`config.mk`:
```
export PLATFORM = ihp-sg13g2
export DESIGN_NAME = reg_file_flat
export DESIGN_NICKNAME = d
export VERILOG_FILES = /design/src/rtl/reg_file_pkg.sv /design/src/rtl/reg_file_if.sv /design/src/rtl/reg_read_port.sv /design/src/rtl/reg_file.sv /design/src/flat_wrapper.sv
export SDC_FILE = /design/constraint.sdc
export NUM_CORES = 2
export LEC_CHECK = 0
export ABC_AREA = 1
export BUFFER_PORTS_ARGS = -buffer_cell sg13g2_buf_4
export CELL_PAD_IN_SITES_DETAIL_PLACEMENT = 0
export CELL_PAD_IN_SITES_GLOBAL_PLACEMENT = 1
export CORE_MARGIN = 25
export CORE_UTILIZATION = 51
export DETAILED_ROUTE_END_ITERATION = 7
export GPL_ROUTABILITY_DRIVEN = 0
export PLACE_DENSITY_LB_ADDON = 0.1
export REMOVE_ABC_BUFFERS = 1
export SETUP_SLACK_MARGIN = 0.3
export SLEW_MARGIN = 0
export SYNTH_ARGS = -nofsm -noshare
export SYNTH_HDL_FRONTEND = slang
export SYNTH_HIERARCHICAL = 1
export SYNTH_SLANG_ARGS = --single-unit
```
`constraint.sdc`:
```
create_clock -name clk -period 33.6 [get_ports clk]
set_clock_uncertainty 0.15 [all_clocks]
set_input_delay 8.4 -clock clk [delete_from_list [all_inputs] [get_ports clk]]
set_output_delay 8.4 -clock clk [all_outputs]
set_load 0.01 [all_outputs]
```
`src/rtl/reg_file_pkg.sv`:
```
// Shared register-file constants and types, imported by reg_file, reg_read_port and reg_file_if.
package riscv_pkg;
  localparam int unsigned XLEN       = 32;
  localparam int unsigned NUM_REGS   = 32;
  localparam int unsigned REG_ADDR_W = $clog2(NUM_REGS);

  localparam logic [REG_ADDR_W-1:0] REG_ZERO = 5'd0;

  typedef logic [REG_ADDR_W-1:0] reg_addr_t;
endpackage

```
`src/rtl/reg_file_if.sv`:
```
// Read/write bus of the register file; master is the datapath, slave is reg_file.
interface reg_file_if
  import riscv_pkg::*;
#(
  parameter int unsigned XLEN   = riscv_pkg::XLEN,
  parameter int unsigned ADDR_W = riscv_pkg::REG_ADDR_W
);
  logic [ADDR_W-1:0] rs1_addr;
  logic [ADDR_W-1:0] rs2_addr;
  logic [XLEN-1:0]   read_data1;
  logic [XLEN-1:0]   read_data2;
  logic              rs1_valid;
  logic              rs2_valid;
  logic              reg_write;
  logic [ADDR_W-1:0] rd_addr;
  logic [XLEN-1:0]   write_data;

  modport master (
    output rs1_addr, rs2_addr, reg_write, rd_addr, write_data,
    input  read_data1, read_data2, rs1_valid, rs2_valid
  );

  modport slave (
    input  rs1_addr, rs2_addr, reg_write, rd_addr, write_data,
    output read_data1, read_data2, rs1_valid, rs2_valid
  );
endinterface

```
`src/rtl/reg_read_port.sv`:
```
// One combinational read port: select, x0 force and written-mask lookup.
// Write-to-read forwarding is compiled in only when REG_FILE_BYPASS_EN is defined.
module reg_read_port
  import riscv_pkg::*;
#(
  parameter int unsigned XLEN     = riscv_pkg::XLEN,
  parameter int unsigned NUM_REGS = riscv_pkg::NUM_REGS
) (
  input  logic [REG_ADDR_W-1:0] addr_i,
  input  logic [XLEN-1:0]       regs_i [NUM_REGS],
  input  logic [NUM_REGS-1:0]   written_i,
`ifdef REG_FILE_BYPASS_EN
  input  logic                  reset_i,
  input  logic                  reg_write_i,
  input  logic [REG_ADDR_W-1:0] rd_addr_i,
  input  logic [XLEN-1:0]       write_data_i,
`endif
  output logic [XLEN-1:0]       data_o,
  output logic                  valid_o
);

  always_comb begin
    data_o  = regs_i[addr_i];
    valid_o = written_i[addr_i];
    if (addr_i == REG_ZERO) begin
      data_o  = '0;
      valid_o = 1'b1;
    end
`ifdef REG_FILE_BYPASS_EN
    // Reset suppresses forwarding so the port reads the cleared state.
    if (!reset_i && reg_write_i && (rd_addr_i != REG_ZERO) && (rd_addr_i == addr_i)) begin
      data_o  = write_data_i;
      valid_o = 1'b1;
    end
`endif
  end

endmodule

```
`src/rtl/reg_file.sv`:
```
// 2-read/1-write register file with x0 hardwired to zero and a per-register written mask.
// Optional same-cycle write forwarding via REG_FILE_BYPASS_EN.
module reg_file
  import riscv_pkg::*;
#(
  parameter int unsigned XLEN     = riscv_pkg::XLEN,
  parameter int unsigned NUM_REGS = riscv_pkg::NUM_REGS
) (
  input  logic      clk,
  input  logic      reset,
  reg_file_if.slave rf
);

  logic [XLEN-1:0]     regs_q [NUM_REGS];
  logic [NUM_REGS-1:0] written_q;
  logic [NUM_REGS-1:0] written_d;
  logic                wr_en;

  assign wr_en = rf.reg_write && (rf.rd_addr != REG_ZERO);

  always_comb begin
    written_d = written_q;
    if (wr_en) begin
      written_d[rf.rd_addr] = 1'b1;
    end
    written_d[0] = 1'b1;
  end

  // regs_q[0] is never written, so it stays zero from reset onward.
  always_ff @(posedge clk or posedge reset) begin
    if (reset) begin
      regs_q    <= '{default: '0};
      written_q <= {{(NUM_REGS-1){1'b0}}, 1'b1};
    end else begin
      if (wr_en) begin
        regs_q[rf.rd_addr] <= rf.write_data;
      end
      written_q <= written_d;
    end
  end

  reg_read_port #(.XLEN(XLEN), .NUM_REGS(NUM_REGS)) u_rd1 (
    .addr_i       (rf.rs1_addr),
    .regs_i       (regs_q),
    .written_i    (written_q),
`ifdef REG_FILE_BYPASS_EN
    .reset_i      (reset),
    .reg_write_i  (rf.reg_write),
    .rd_addr_i    (rf.rd_addr),
    .write_data_i (rf.write_data),
`endif
    .data_o       (rf.read_data1),
    .valid_o      (rf.rs1_valid)
  );

  reg_read_port #(.XLEN(XLEN), .NUM_REGS(NUM_REGS)) u_rd2 (
    .addr_i       (rf.rs2_addr),
    .regs_i       (regs_q),
    .written_i    (written_q),
`ifdef REG_FILE_BYPASS_EN
    .reset_i      (reset),
    .reg_write_i  (rf.reg_write),
    .rd_addr_i    (rf.rd_addr),
    .write_data_i (rf.write_data),
`endif
    .data_o       (rf.read_data2),
    .valid_o      (rf.rs2_valid)
  );

endmodule
```
`src/flat_wrapper.sv`:
```
// flat-port wrapper written by rule: the top's interface ports become plain ports
module reg_file_flat import riscv_pkg::*;
#(
  parameter int unsigned XLEN     = riscv_pkg::XLEN,
  parameter int unsigned NUM_REGS = riscv_pkg::NUM_REGS
)
  (clk, reset, rf_rs1_addr, rf_rs2_addr, rf_reg_write, rf_rd_addr, rf_write_data, rf_read_data1, rf_read_data2, rf_rs1_valid, rf_rs2_valid);
  reg_file_if #(.XLEN(XLEN)) rf_i ();
  input  logic clk;
  input  logic reset;
  input wire logic [$bits(rf_i.rs1_addr)-1:0] rf_rs1_addr;
  input wire logic [$bits(rf_i.rs2_addr)-1:0] rf_rs2_addr;
  input wire logic [$bits(rf_i.reg_write)-1:0] rf_reg_write;
  input wire logic [$bits(rf_i.rd_addr)-1:0] rf_rd_addr;
  input wire logic [$bits(rf_i.write_data)-1:0] rf_write_data;
  output wire logic [$bits(rf_i.read_data1)-1:0] rf_read_data1;
  output wire logic [$bits(rf_i.read_data2)-1:0] rf_read_data2;
  output wire logic [$bits(rf_i.rs1_valid)-1:0] rf_rs1_valid;
  output wire logic [$bits(rf_i.rs2_valid)-1:0] rf_rs2_valid;
  assign rf_i.rs1_addr = rf_rs1_addr;
  assign rf_i.rs2_addr = rf_rs2_addr;
  assign rf_i.reg_write = rf_reg_write;
  assign rf_i.rd_addr = rf_rd_addr;
  assign rf_i.write_data = rf_write_data;
  assign rf_read_data1 = rf_i.read_data1;
  assign rf_read_data2 = rf_i.read_data2;
  assign rf_rs1_valid = rf_i.rs1_valid;
  assign rf_rs2_valid = rf_i.rs2_valid;
  reg_file #(.XLEN(XLEN), .NUM_REGS(NUM_REGS)) u_core (.clk(clk), .reset(reset), .rf(rf_i));
endmodule
```
`ihp-sg13g2_excerpts/config.mk`:
```
# Excerpt of ihp-sg13g2/config.mk
# A value set with ?= is a default, which the design's own settings replace.
export DONT_USE_CELLS += \
sg13g2_lgcp_1 \
sg13g2_sighold \
sg13g2_slgcp_1 \
sg13g2_dfrbp_2
export IO_PLACER_V ?= Metal2
export IO_PLACER_H ?= Metal3
export CORE_MARGIN ?= 17.5
export PLACE_DENSITY ?= 0.65
export MIN_ROUTING_LAYER    ?= Metal2
export MAX_ROUTING_LAYER    ?= Metal5
```
`ihp-sg13g2_excerpts/tech.lef`:
```
# Excerpt of ihp-sg13g2/lef/sg13g2_tech.lef
LAYER Metal1
  TYPE ROUTING ;
  DIRECTION HORIZONTAL ;
  PITCH 0.42 ;
  WIDTH 0.16 ;
END Metal1
LAYER Metal2
  TYPE ROUTING ;
  DIRECTION VERTICAL ;
  PITCH 0.48 ;
  WIDTH 0.20 ;
END Metal2
LAYER Metal3
  TYPE ROUTING ;
  DIRECTION HORIZONTAL ;
  PITCH 0.42 ;
  WIDTH 0.20 ;
END Metal3
LAYER Metal4
  TYPE ROUTING ;
  DIRECTION VERTICAL ;
  PITCH 0.48 ;
  WIDTH 0.20 ;
END Metal4
LAYER Metal5
  TYPE ROUTING ;
  DIRECTION HORIZONTAL ;
  PITCH 0.42 ;
  WIDTH 0.20 ;
END Metal5
# Excerpt of ihp-sg13g2/lef/sg13g2_stdcell.lef
SITE CoreSite
  CLASS CORE ;
  SIZE 0.48 BY 3.78 ;
END CoreSite
```
`ihp-sg13g2_excerpts/setRC.tcl`:
```
# Excerpt of ihp-sg13g2/setRC.tcl
# Resistance in kohm and capacitance in pF, per um of wire. Final timing uses extracted values instead.
set_layer_rc -layer Metal2 -resistance 2.53519E-03 -capacitance 1.69121E-04
set_layer_rc -layer Metal3 -resistance 1.54329E-03 -capacitance 1.82832E-04
set_layer_rc -layer Metal4 -resistance 6.31424E-04 -capacitance 1.66454E-04
set_layer_rc -layer Metal5 -resistance 6.84051E-04 -capacitance 8.57431E-05
set_wire_rc -signal -resistance 2.07259E-03 -capacitance 1.73072E-04
set_wire_rc -clock -resistance 2.48603E-03 -capacitance 1.44812E-04
```
`ihp-sg13g2_excerpts/cells.lib`:
```
/* An excerpt, not the whole library; the values are those that the flow read. Cells: for some kinds
   of gate, the type with the most instances after synthesis. It also covers part of the worst setup
   path after layout. Some of that path's arcs have their delay table, with only the index points
   near the path's slews and loads. Of an arc's conditions, only those that set its delay on the
   path are kept. Everything else is left out. */
/* ihp-sg13g2/lib/sg13g2_stdcell_typ_1p20V_25C.lib */
library (sg13g2_stdcell_typ_1p20V_25C) {
  delay_model : table_lookup;
  capacitive_load_unit (1,pf);
  leakage_power_unit : "1pW";
  time_unit : "1ns";
  voltage_unit : "1V";
  nom_temperature : 25;
  nom_voltage : 1.2;
  operating_conditions (sg13g2_stdcell_typ_1p20V_25C) {
    process : 1;
    temperature : 25;
    voltage : 1.2;
  }
  lu_table_template (TIMING_DELAY_7x7ds1) {
    variable_1 : input_net_transition;
    variable_2 : total_output_net_capacitance;
  }
  cell (sg13g2_a21oi_1) {
    area : 9.072;
    cell_leakage_power : 114.477;
    pin (Y) {
      direction : "output";
      function : "!((A1*A2)+B1)";
    }
    pin (A1) {
      direction : "input";
      capacitance : 0.00301392;
    }
    pin (A2) {
      direction : "input";
      capacitance : 0.00304949;
    }
    pin (B1) {
      direction : "input";
      capacitance : 0.00287829;
    }
  }
  cell (sg13g2_buf_4) {
    area : 14.5152;
    pin (X) {
      direction : "output";
      function : "A";
      timing () {
        related_pin : "A";
        timing_sense : positive_unate;
        timing_type : combinational;
        cell_rise (TIMING_DELAY_7x7ds1) {
          index_1 ("0.0186, 0.0966");
          index_2 ("0.001, 0.0936");
          values ( \
            "0.0708627, 0.146472", \
            "0.112562, 0.189354" \
          );
        }
      }
    }
    pin (A) {
      direction : "input";
      capacitance : 0.00370215;
    }
  }
  cell (sg13g2_dfrbpq_1) {
    area : 48.9888;
    cell_leakage_power : 510.516;
    pin (Q) {
      direction : "output";
      function : "IQ";
    }
    pin (CLK) {
      direction : "input";
      capacitance : 0.00276968;
    }
    pin (D) {
      direction : "input";
      capacitance : 0.00141962;
    }
    pin (RESET_B) {
      direction : "input";
      capacitance : 0.00508666;
    }
    ff (IQ,IQN) {
      clear : "RESET_B'";
      clocked_on : "CLK";
      next_state : "D";
    }
  }
  cell (sg13g2_nand2_1) {
    area : 7.2576;
    cell_leakage_power : 81.2456;
    pin (Y) {
      direction : "output";
      function : "!(A*B)";
      timing () {
        related_pin : "A";
        timing_sense : negative_unate;
        timing_type : combinational;
        cell_fall (TIMING_DELAY_7x7ds1) {
          index_1 ("0.0186, 0.0966");
          index_2 ("0.001, 0.0234");
          values ( \
            "0.0301493, 0.124142", \
            "0.0529312, 0.165599" \
          );
        }
      }
    }
    pin (A) {
      direction : "input";
      capacitance : 0.00288593;
    }
    pin (B) {
      direction : "input";
      capacitance : 0.00297812;
    }
  }
  cell (sg13g2_nor2_1) {
    area : 7.2576;
    pin (Y) {
      direction : "output";
      function : "!(A+B)";
      timing () {
        related_pin : "B";
        timing_sense : negative_unate;
        timing_type : combinational;
        cell_rise (TIMING_DELAY_7x7ds1) {
          index_1 ("0.0186, 0.0966");
          index_2 ("0.001, 0.0234, 0.039");
          values ( \
            "0.0354437, 0.167884, 0.257977", \
            "0.0583183, 0.203188, 0.293381" \
          );
        }
      }
    }
    pin (A) {
      direction : "input";
      capacitance : 0.00304068;
    }
    pin (B) {
      direction : "input";
      capacitance : 0.00291906;
    }
  }
  cell (sg13g2_o21ai_1) {
    area : 9.072;
    pin (Y) {
      direction : "output";
      function : "!((A1+A2)*B1)";
      timing () {
        related_pin : "B1";
        timing_sense : negative_unate;
        timing_type : combinational;
        when : "(!A1 * A2)";
        cell_rise (TIMING_DELAY_7x7ds1) {
          index_1 ("0.0186, 0.0966, 0.174");
          index_2 ("0.001, 0.0234");
          values ( \
            "0.0262113, 0.103863", \
            "0.049992, 0.147256", \
            "0.0625123, 0.18345" \
          );
        }
      }
    }
    pin (A1) {
      direction : "input";
      capacitance : 0.00337155;
    }
    pin (A2) {
      direction : "input";
      capacitance : 0.0033406;
    }
    pin (B1) {
      direction : "input";
      capacitance : 0.00320963;
    }
  }
}
```
* The excerpt's cells in the synthesized netlist *
cells by type
  library cell      number  total area (µm²)
  nand2_1           2,570   18,652.0
  dfrbpq_1          1,023   50,115.5
  a21oi_1           726     6,586.3
  o21ai_1           614     5,570.2
  nor2_1            258     1,872.5
  buf_4             236     3,425.6
  other types (26)  4,011   47,517.1
  all cells         9,438   133,739.2

* Slew, load and delay along the final worst setup path *
Loads are pin plus wire capacitance. Wire resistance can move a delay away from a plain table lookup.

launch
  path type = input to output
  arrival at the input port = 8.4000 ns

arc by arc
  library cell  pins     transitions   wire delay to the input (ns)  input slew (ns)  load capacitance (pF)  arc delay (ns)
  buf_4         A -> X   rise -> rise  0.0003                        0.0005           0.0506                 0.1011
  buf_1         A -> X   rise -> rise  0.0006                        0.0645           0.0453                 0.1959
  buf_1         A -> X   rise -> rise  0.0013                        0.1895           0.0345                 0.2044
  buf_1         A -> X   rise -> rise  0.0008                        0.1466           0.0366                 0.1995
  buf_1         A -> X   rise -> rise  0.0011                        0.1549           0.0370                 0.2031
  buf_1         A -> X   rise -> rise  0.0011                        0.1567           0.0229                 0.1642
  buf_1         A -> X   rise -> rise  0.0004                        0.1008           0.0522                 0.2303
  buf_1         A -> X   rise -> rise  0.0008                        0.2171           0.0356                 0.2133
  buf_1         A -> X   rise -> rise  0.0007                        0.1512           0.0581                 0.2597
  buf_1         A -> X   rise -> rise  0.0032                        0.2411           0.0332                 0.2113
  buf_1         A -> X   rise -> rise  0.0008                        0.1416           0.0367                 0.1987
  buf_1         A -> X   rise -> rise  0.0004                        0.1553           0.0359                 0.2002
  buf_1         A -> X   rise -> rise  0.0007                        0.1523           0.0274                 0.1758
  buf_1         A -> X   rise -> rise  0.0003                        0.1181           0.0290                 0.1708
  a21oi_1       A1 -> Y  rise -> fall  0.0002                        0.1245           0.0044                 0.0926
  o21ai_1       B1 -> Y  fall -> rise  0.0000                        0.0625           0.0046                 0.0538
  nand3_1       B -> Y   rise -> fall  0.0000                        0.0848           0.0039                 0.0936
  nand2_1       B -> Y   fall -> rise  0.0000                        0.0925           0.0039                 0.0614
  nor2b_1       A -> Y   rise -> fall  0.0000                        0.0467           0.0033                 0.0358
  nand2_1       A -> Y   fall -> rise  0.0000                        0.0280           0.0058                 0.0396
  nand2_1       A -> Y   rise -> fall  0.0000                        0.0529           0.0039                 0.0536
  nor2_1        B -> Y   fall -> rise  0.0000                        0.0722           0.0063                 0.0847
  buf_4         A -> X   rise -> rise  0.0001                        0.0765           0.0160                 0.1141

at the end point
  data arrival time = 11.7706 ns
  required time = 25.0500 ns
  setup slack = 13.2794 ns

==> impl.org <==
** Global routing
- Pin count of the biggest net entering global routing :: 17
- Total GRT Usage :: 15.4%
- Global routing consumed, on the Metal2 layer, 35.0% of the routing resources.
- The number of antenna violations at the first check in global routing is 1.
- The first global-routing pass estimated 554 mm of wire.
- The number of global-route vias before repair came to 64900.
- Busiest layer in global routing :: Metal2
- Global routing Metal3 resource utilization :: a little over a quarter
- Metal4 usage :: 0.590%
- After global routing the overflow that remains totals 0.

** CTS
- Clock Root Buffer :: buf_16
- TritonCTS clock tree :: built
- Count of cells resized by post-cts repair :: 0
- The later pin in the worst-skew pair is clocked with a latency of about 430 ps.
- TritonCTS Buffers :: 177
- The number of setup buffers added after CTS is 0.
- The tree built by TritonCTS fans out to 1023 sinks.
- H-tree Lvls :: 5
- Clock slew at reported path FFs :: 30 ps
- Buffers inserted to repair hold after CTS numbered 0.
- Worst-case clock buffer depth :: 4

** Hold path
- Min-Delay Path Depth :: 2
- Endpoint with the worst hold slack :: u_core/regs_q[336]$_DFFE_PP0P_
- The path class of the tightest hold or removal check is reg2reg.
- HP Start :: u_core/regs_q[336]$_DFFE_PP0P_

** Critical path
- Crit start category :: primary input
- STA puts the critical path data arrival time at about 12000 ps.
- Critical path endpoint category :: output port
- Measured in cells, the most critical reg-to-reg path has a length of 2.
- The worst setup path is of the in2out kind.
- By instance count, the cell type seen most on the critical path is buf_1.
- The worst register-to-register path begins at u_core/regs_q[880]$_DFFE_PP0P_.
- Library cell contributing the largest single delay on the critical path :: buf_1
- Kind of cell adding the most delay to the critical path :: buffers and inverters
- Required arrival time at the worst endpoint :: around 25000 ps
- Biggest cell delay along the critical path :: 260 ps
- Capturing point of the worst reg2reg path :: u_core/regs_q[880]$_DFFE_PP0P_
- The number of buffers and inverters on the critical path is 15.
- Top fanout value on the critical path :: 8
- The setup check on the worst reg-to-reg path leaves a slack of around 33000 ps.
- Crit path cell chain :: buf_4 > buf_1 > buf_1 > buf_1 > buf_1 > buf_1 > buf_1 > buf_1 > buf_1 > buf_1 > buf_1 > buf_1 > buf_1 > buf_1 > a21oi_1 > o21ai_1 > nand3_1 > nand2_1 > nor2b_1 > nand2_1 > nand2_1 > nor2_1 > buf_4

** Status
- Violated checks :: fanout limit
- The run finished, with violations left.

** Floorplan
- For this design the top-level I/O count stands at 116.
- Die footprint :: 316000 um2
- Chip height :: around 560 um
- In this run the standard cell core region covers 261000 um2.
- The floorplan has 135 rows.
- Tapcells inserted :: 0
- Initial standard-cell utilization of the core :: around half
- Die X-Extent :: 562 um

** STA
- Finish-stage setup viols :: 0
- Maximum achievable frequency :: 0.0492 GHz
- The number of max-fanout violations in the final report is 1.
- For the pin with the worst max-slew slack, the measured transition is around 1400 ps.
- Tcrit/Tclk final :: 60.5%
- Setup total negative slack :: 0 ps
- Setup repair after global routing left no endpoint under its margin.
- The number of slew-limit violations in the final report was 0.
- Hold slack final :: 142 ps
- The final hold violation count is 0.
- Worst max-slew margin expressed relative to the limit :: 45.7%
- Counting I/O delays and the setup requirement, the final critical path takes 20320 ps.

** Flow run
- Max-cap violations in this run came to 0.

** Place
- Detail Placement HPWL :: ~300 mm
- During placement, the flow inserted port buffers numbering 115.
- Including well taps, the total number of placed cells is 10100.

** Synthesis
- Post-synthesis area per instance :: 14.2 um2
- Unique cell type count in the Yosys netlist :: 32
- During synthesis, Yosys emitted a total of 6 warnings.
- The mapped netlist covers 134000 um2.
- The synthesized design contains 1023 register bits.
- The synthesized netlist devotes 9.26% of its cell area to compound gates.
- The synthesized netlist devotes a little over a third of its cell area to simple gates.
- Number of instances in the synthesized netlist :: roughly 9400
- Dominant combinational cell family by area after synthesis :: simple AND/OR/NAND/NOR gates
- After synthesis, flip-flops and latches occupy 37.5% of the total area.
- Post-synthesis xor/xnor area fraction :: 0%
- In the synthesized netlist, mux cells make up 0% of the area.

** Layout
- After the last flow step, the layout net total stands at slightly above 10000.
- Top library cells by usage in the layout, fill and taps aside :: 2570 x nand2_1, 1471 x nand3_1, 1341 x buf_1
- Leaving out fill and tap cells, the most frequent cell in the layout is nand2_1.
- Final std cells w/o fill :: 10200
- The post-route netlist has 8.96% of its cells at a drive strength greater than 1.
- Count of inserted antenna diode cells :: 0
- The area growth from synthesis to layout is -0.790%.

** Route
- Metal3 WL :: 187 mm
- Length of routed wiring on Metal2 :: 180 mm
- DR WL Metal4 :: 23.3 mm
- Total iterations of the first detailed-routing run :: 5
- The routed layout has 68500 vias.
- DRC Markers :: 0
- Initial DRC Count :: 5183
- Final routed wire length divided by cell count :: between 30 and 40 um
- Remaining antenna violation count :: 0
- The final layout contains routed wiring with a total length of 390 mm.
- Via density :: 6.70

** Power
- For this design the static power due to leakage is 8590 nW.
- Sw Pwr :: 0.838 mW
- Sequential cells account for 55.1% of the total power.
- Combinational logic is responsible for 13.4% of the overall power.
- Power Internal :: 2.92 mW
- Switching portion of total power :: 22.2%
- Of the total power, the clock network draws 31.5%.
- Across the VDD grid, the largest voltage drop is 2.34 mV.
- Power Density :: 28.4 nW/um2
==> final cells by class <==
type	count	area [um2]
Timing Repair Buffer	1457	11400
Fill cell	15800	128000
Sequential cell	1023	50100
Clock buffer	177	8030
Tie cell	66	479
Clock inverter	1	5.44
Multi-Input combinational cell	6984	59600
Inverter	525	3080
==> worst register-to-register path: stages (launching register included) <==
cell and delay (ps):
dfrbpq_1 240, nand2_1 80, nand2_1 50
==> routing by layer <==
metal	up-vias	share of wire, %
Metal5	-	0.20
Metal4	63	6.0
Metal3	2853	48
Metal2	33000	46
Metal1	32600	-
==> power by group through the flow <==
stage / sequential, mW / clock [mW] / combinational, mW
final: 2.07 / 1.19 / 0.505
after global routing: 2.09 / 1.22 / 0.559
after CTS: 2.07 / 1.17 / 0.497
after detailed placement: 2.08 / 0 / 0.495
after global placement: 2.08 / 0 / 0.486
after floorplan: 2.15 / 0 / 0.319
==> cell usage after synthesis <==
library cell     n  area share (%)
inv_1          501             2.0
inv_16           4            0.10
tiehi            1          0.0054
buf_1           57            0.31
dfrbpq_1      1023              37
buf_8          368             6.5
nor2_2          31            0.25
tielo            1          0.0054
inv_8            5           0.068
nand2b_1       563             3.8
nor2_1         258             1.4
nor2b_2          2           0.019
nand3b_1        30            0.28
nand4_1          2           0.016
and3_1          10           0.095
a21o_1           6           0.057
a22oi_1          6           0.049
buf_4          236             2.6
a21oi_2          6           0.065
nor3_1          20            0.14
and2_1          26            0.18
buf_16         172             5.8
nand2_1       2570              14
nor2b_1         82            0.56
a21oi_1        726             4.9
nand3_1       1471              10
inv_2           10           0.054
buf_2           71            0.48
inv_4            5           0.041
o21ai_1        614             4.2
nor3_2           7           0.085
nand2_2        554             4.5
==> registers in the layout, indices dropped and copies added, names as in the netlist <==
| register | count |
|---|---|
| u_core/regs_q | 992 |
| u_core/written_q | 31 |
==> cells by family after synthesis <==
| logic type | count (synthesis) |
|---|---|
| other cells | 2 |
| simple gates | 5626 |
| buf+inv | 1429 |
| compound gates | 1358 |
| flops | 1023 |
==> how the worst max path moves through the flow <==
| stage | start | cells after the start | to | slack (ps) |
|---|---|---|---|---|
| 2_1_floorplan | reset | 1 | u_core/regs_q[0]$_DFFE_PP0P_ | 7720 |
| 6_report | rf_rs2_addr[2] | 23 | rf_read_data2[16] | 13280 |
| 5_1_grt | rf_rs2_addr[2] | 23 | rf_read_data2[16] | 13030 |
| 3_5_place_dp | rf_rs2_addr[2] | 23 | rf_read_data2[16] | 13360 |
| 3_3_place_gp | rf_rs2_addr[2] | 23 | rf_read_data2[16] | 13350 |
| 4_1_cts | rf_rs2_addr[2] | 23 | rf_read_data2[16] | 13350 |
==> per-stage QoR <==
step | setup WS (ps) | power, mW | area, um2 | util [%]
6_report | 13280 | 3.77 | 133000 | 50.9
5_1_grt | 13030 | 3.87 | 133000 | 50.9
4_1_cts | 13350 | 3.74 | 133000 | 50.9
3_5_place_dp | 13360 | 2.58 | 125000 | 47.8
3_3_place_gp | 13350 | 2.57 | 125000 | 47.8
2_1_floorplan | 7720 | 2.47 | 113000 | -
Note: power is estimated with default switching activity, not from simulation.
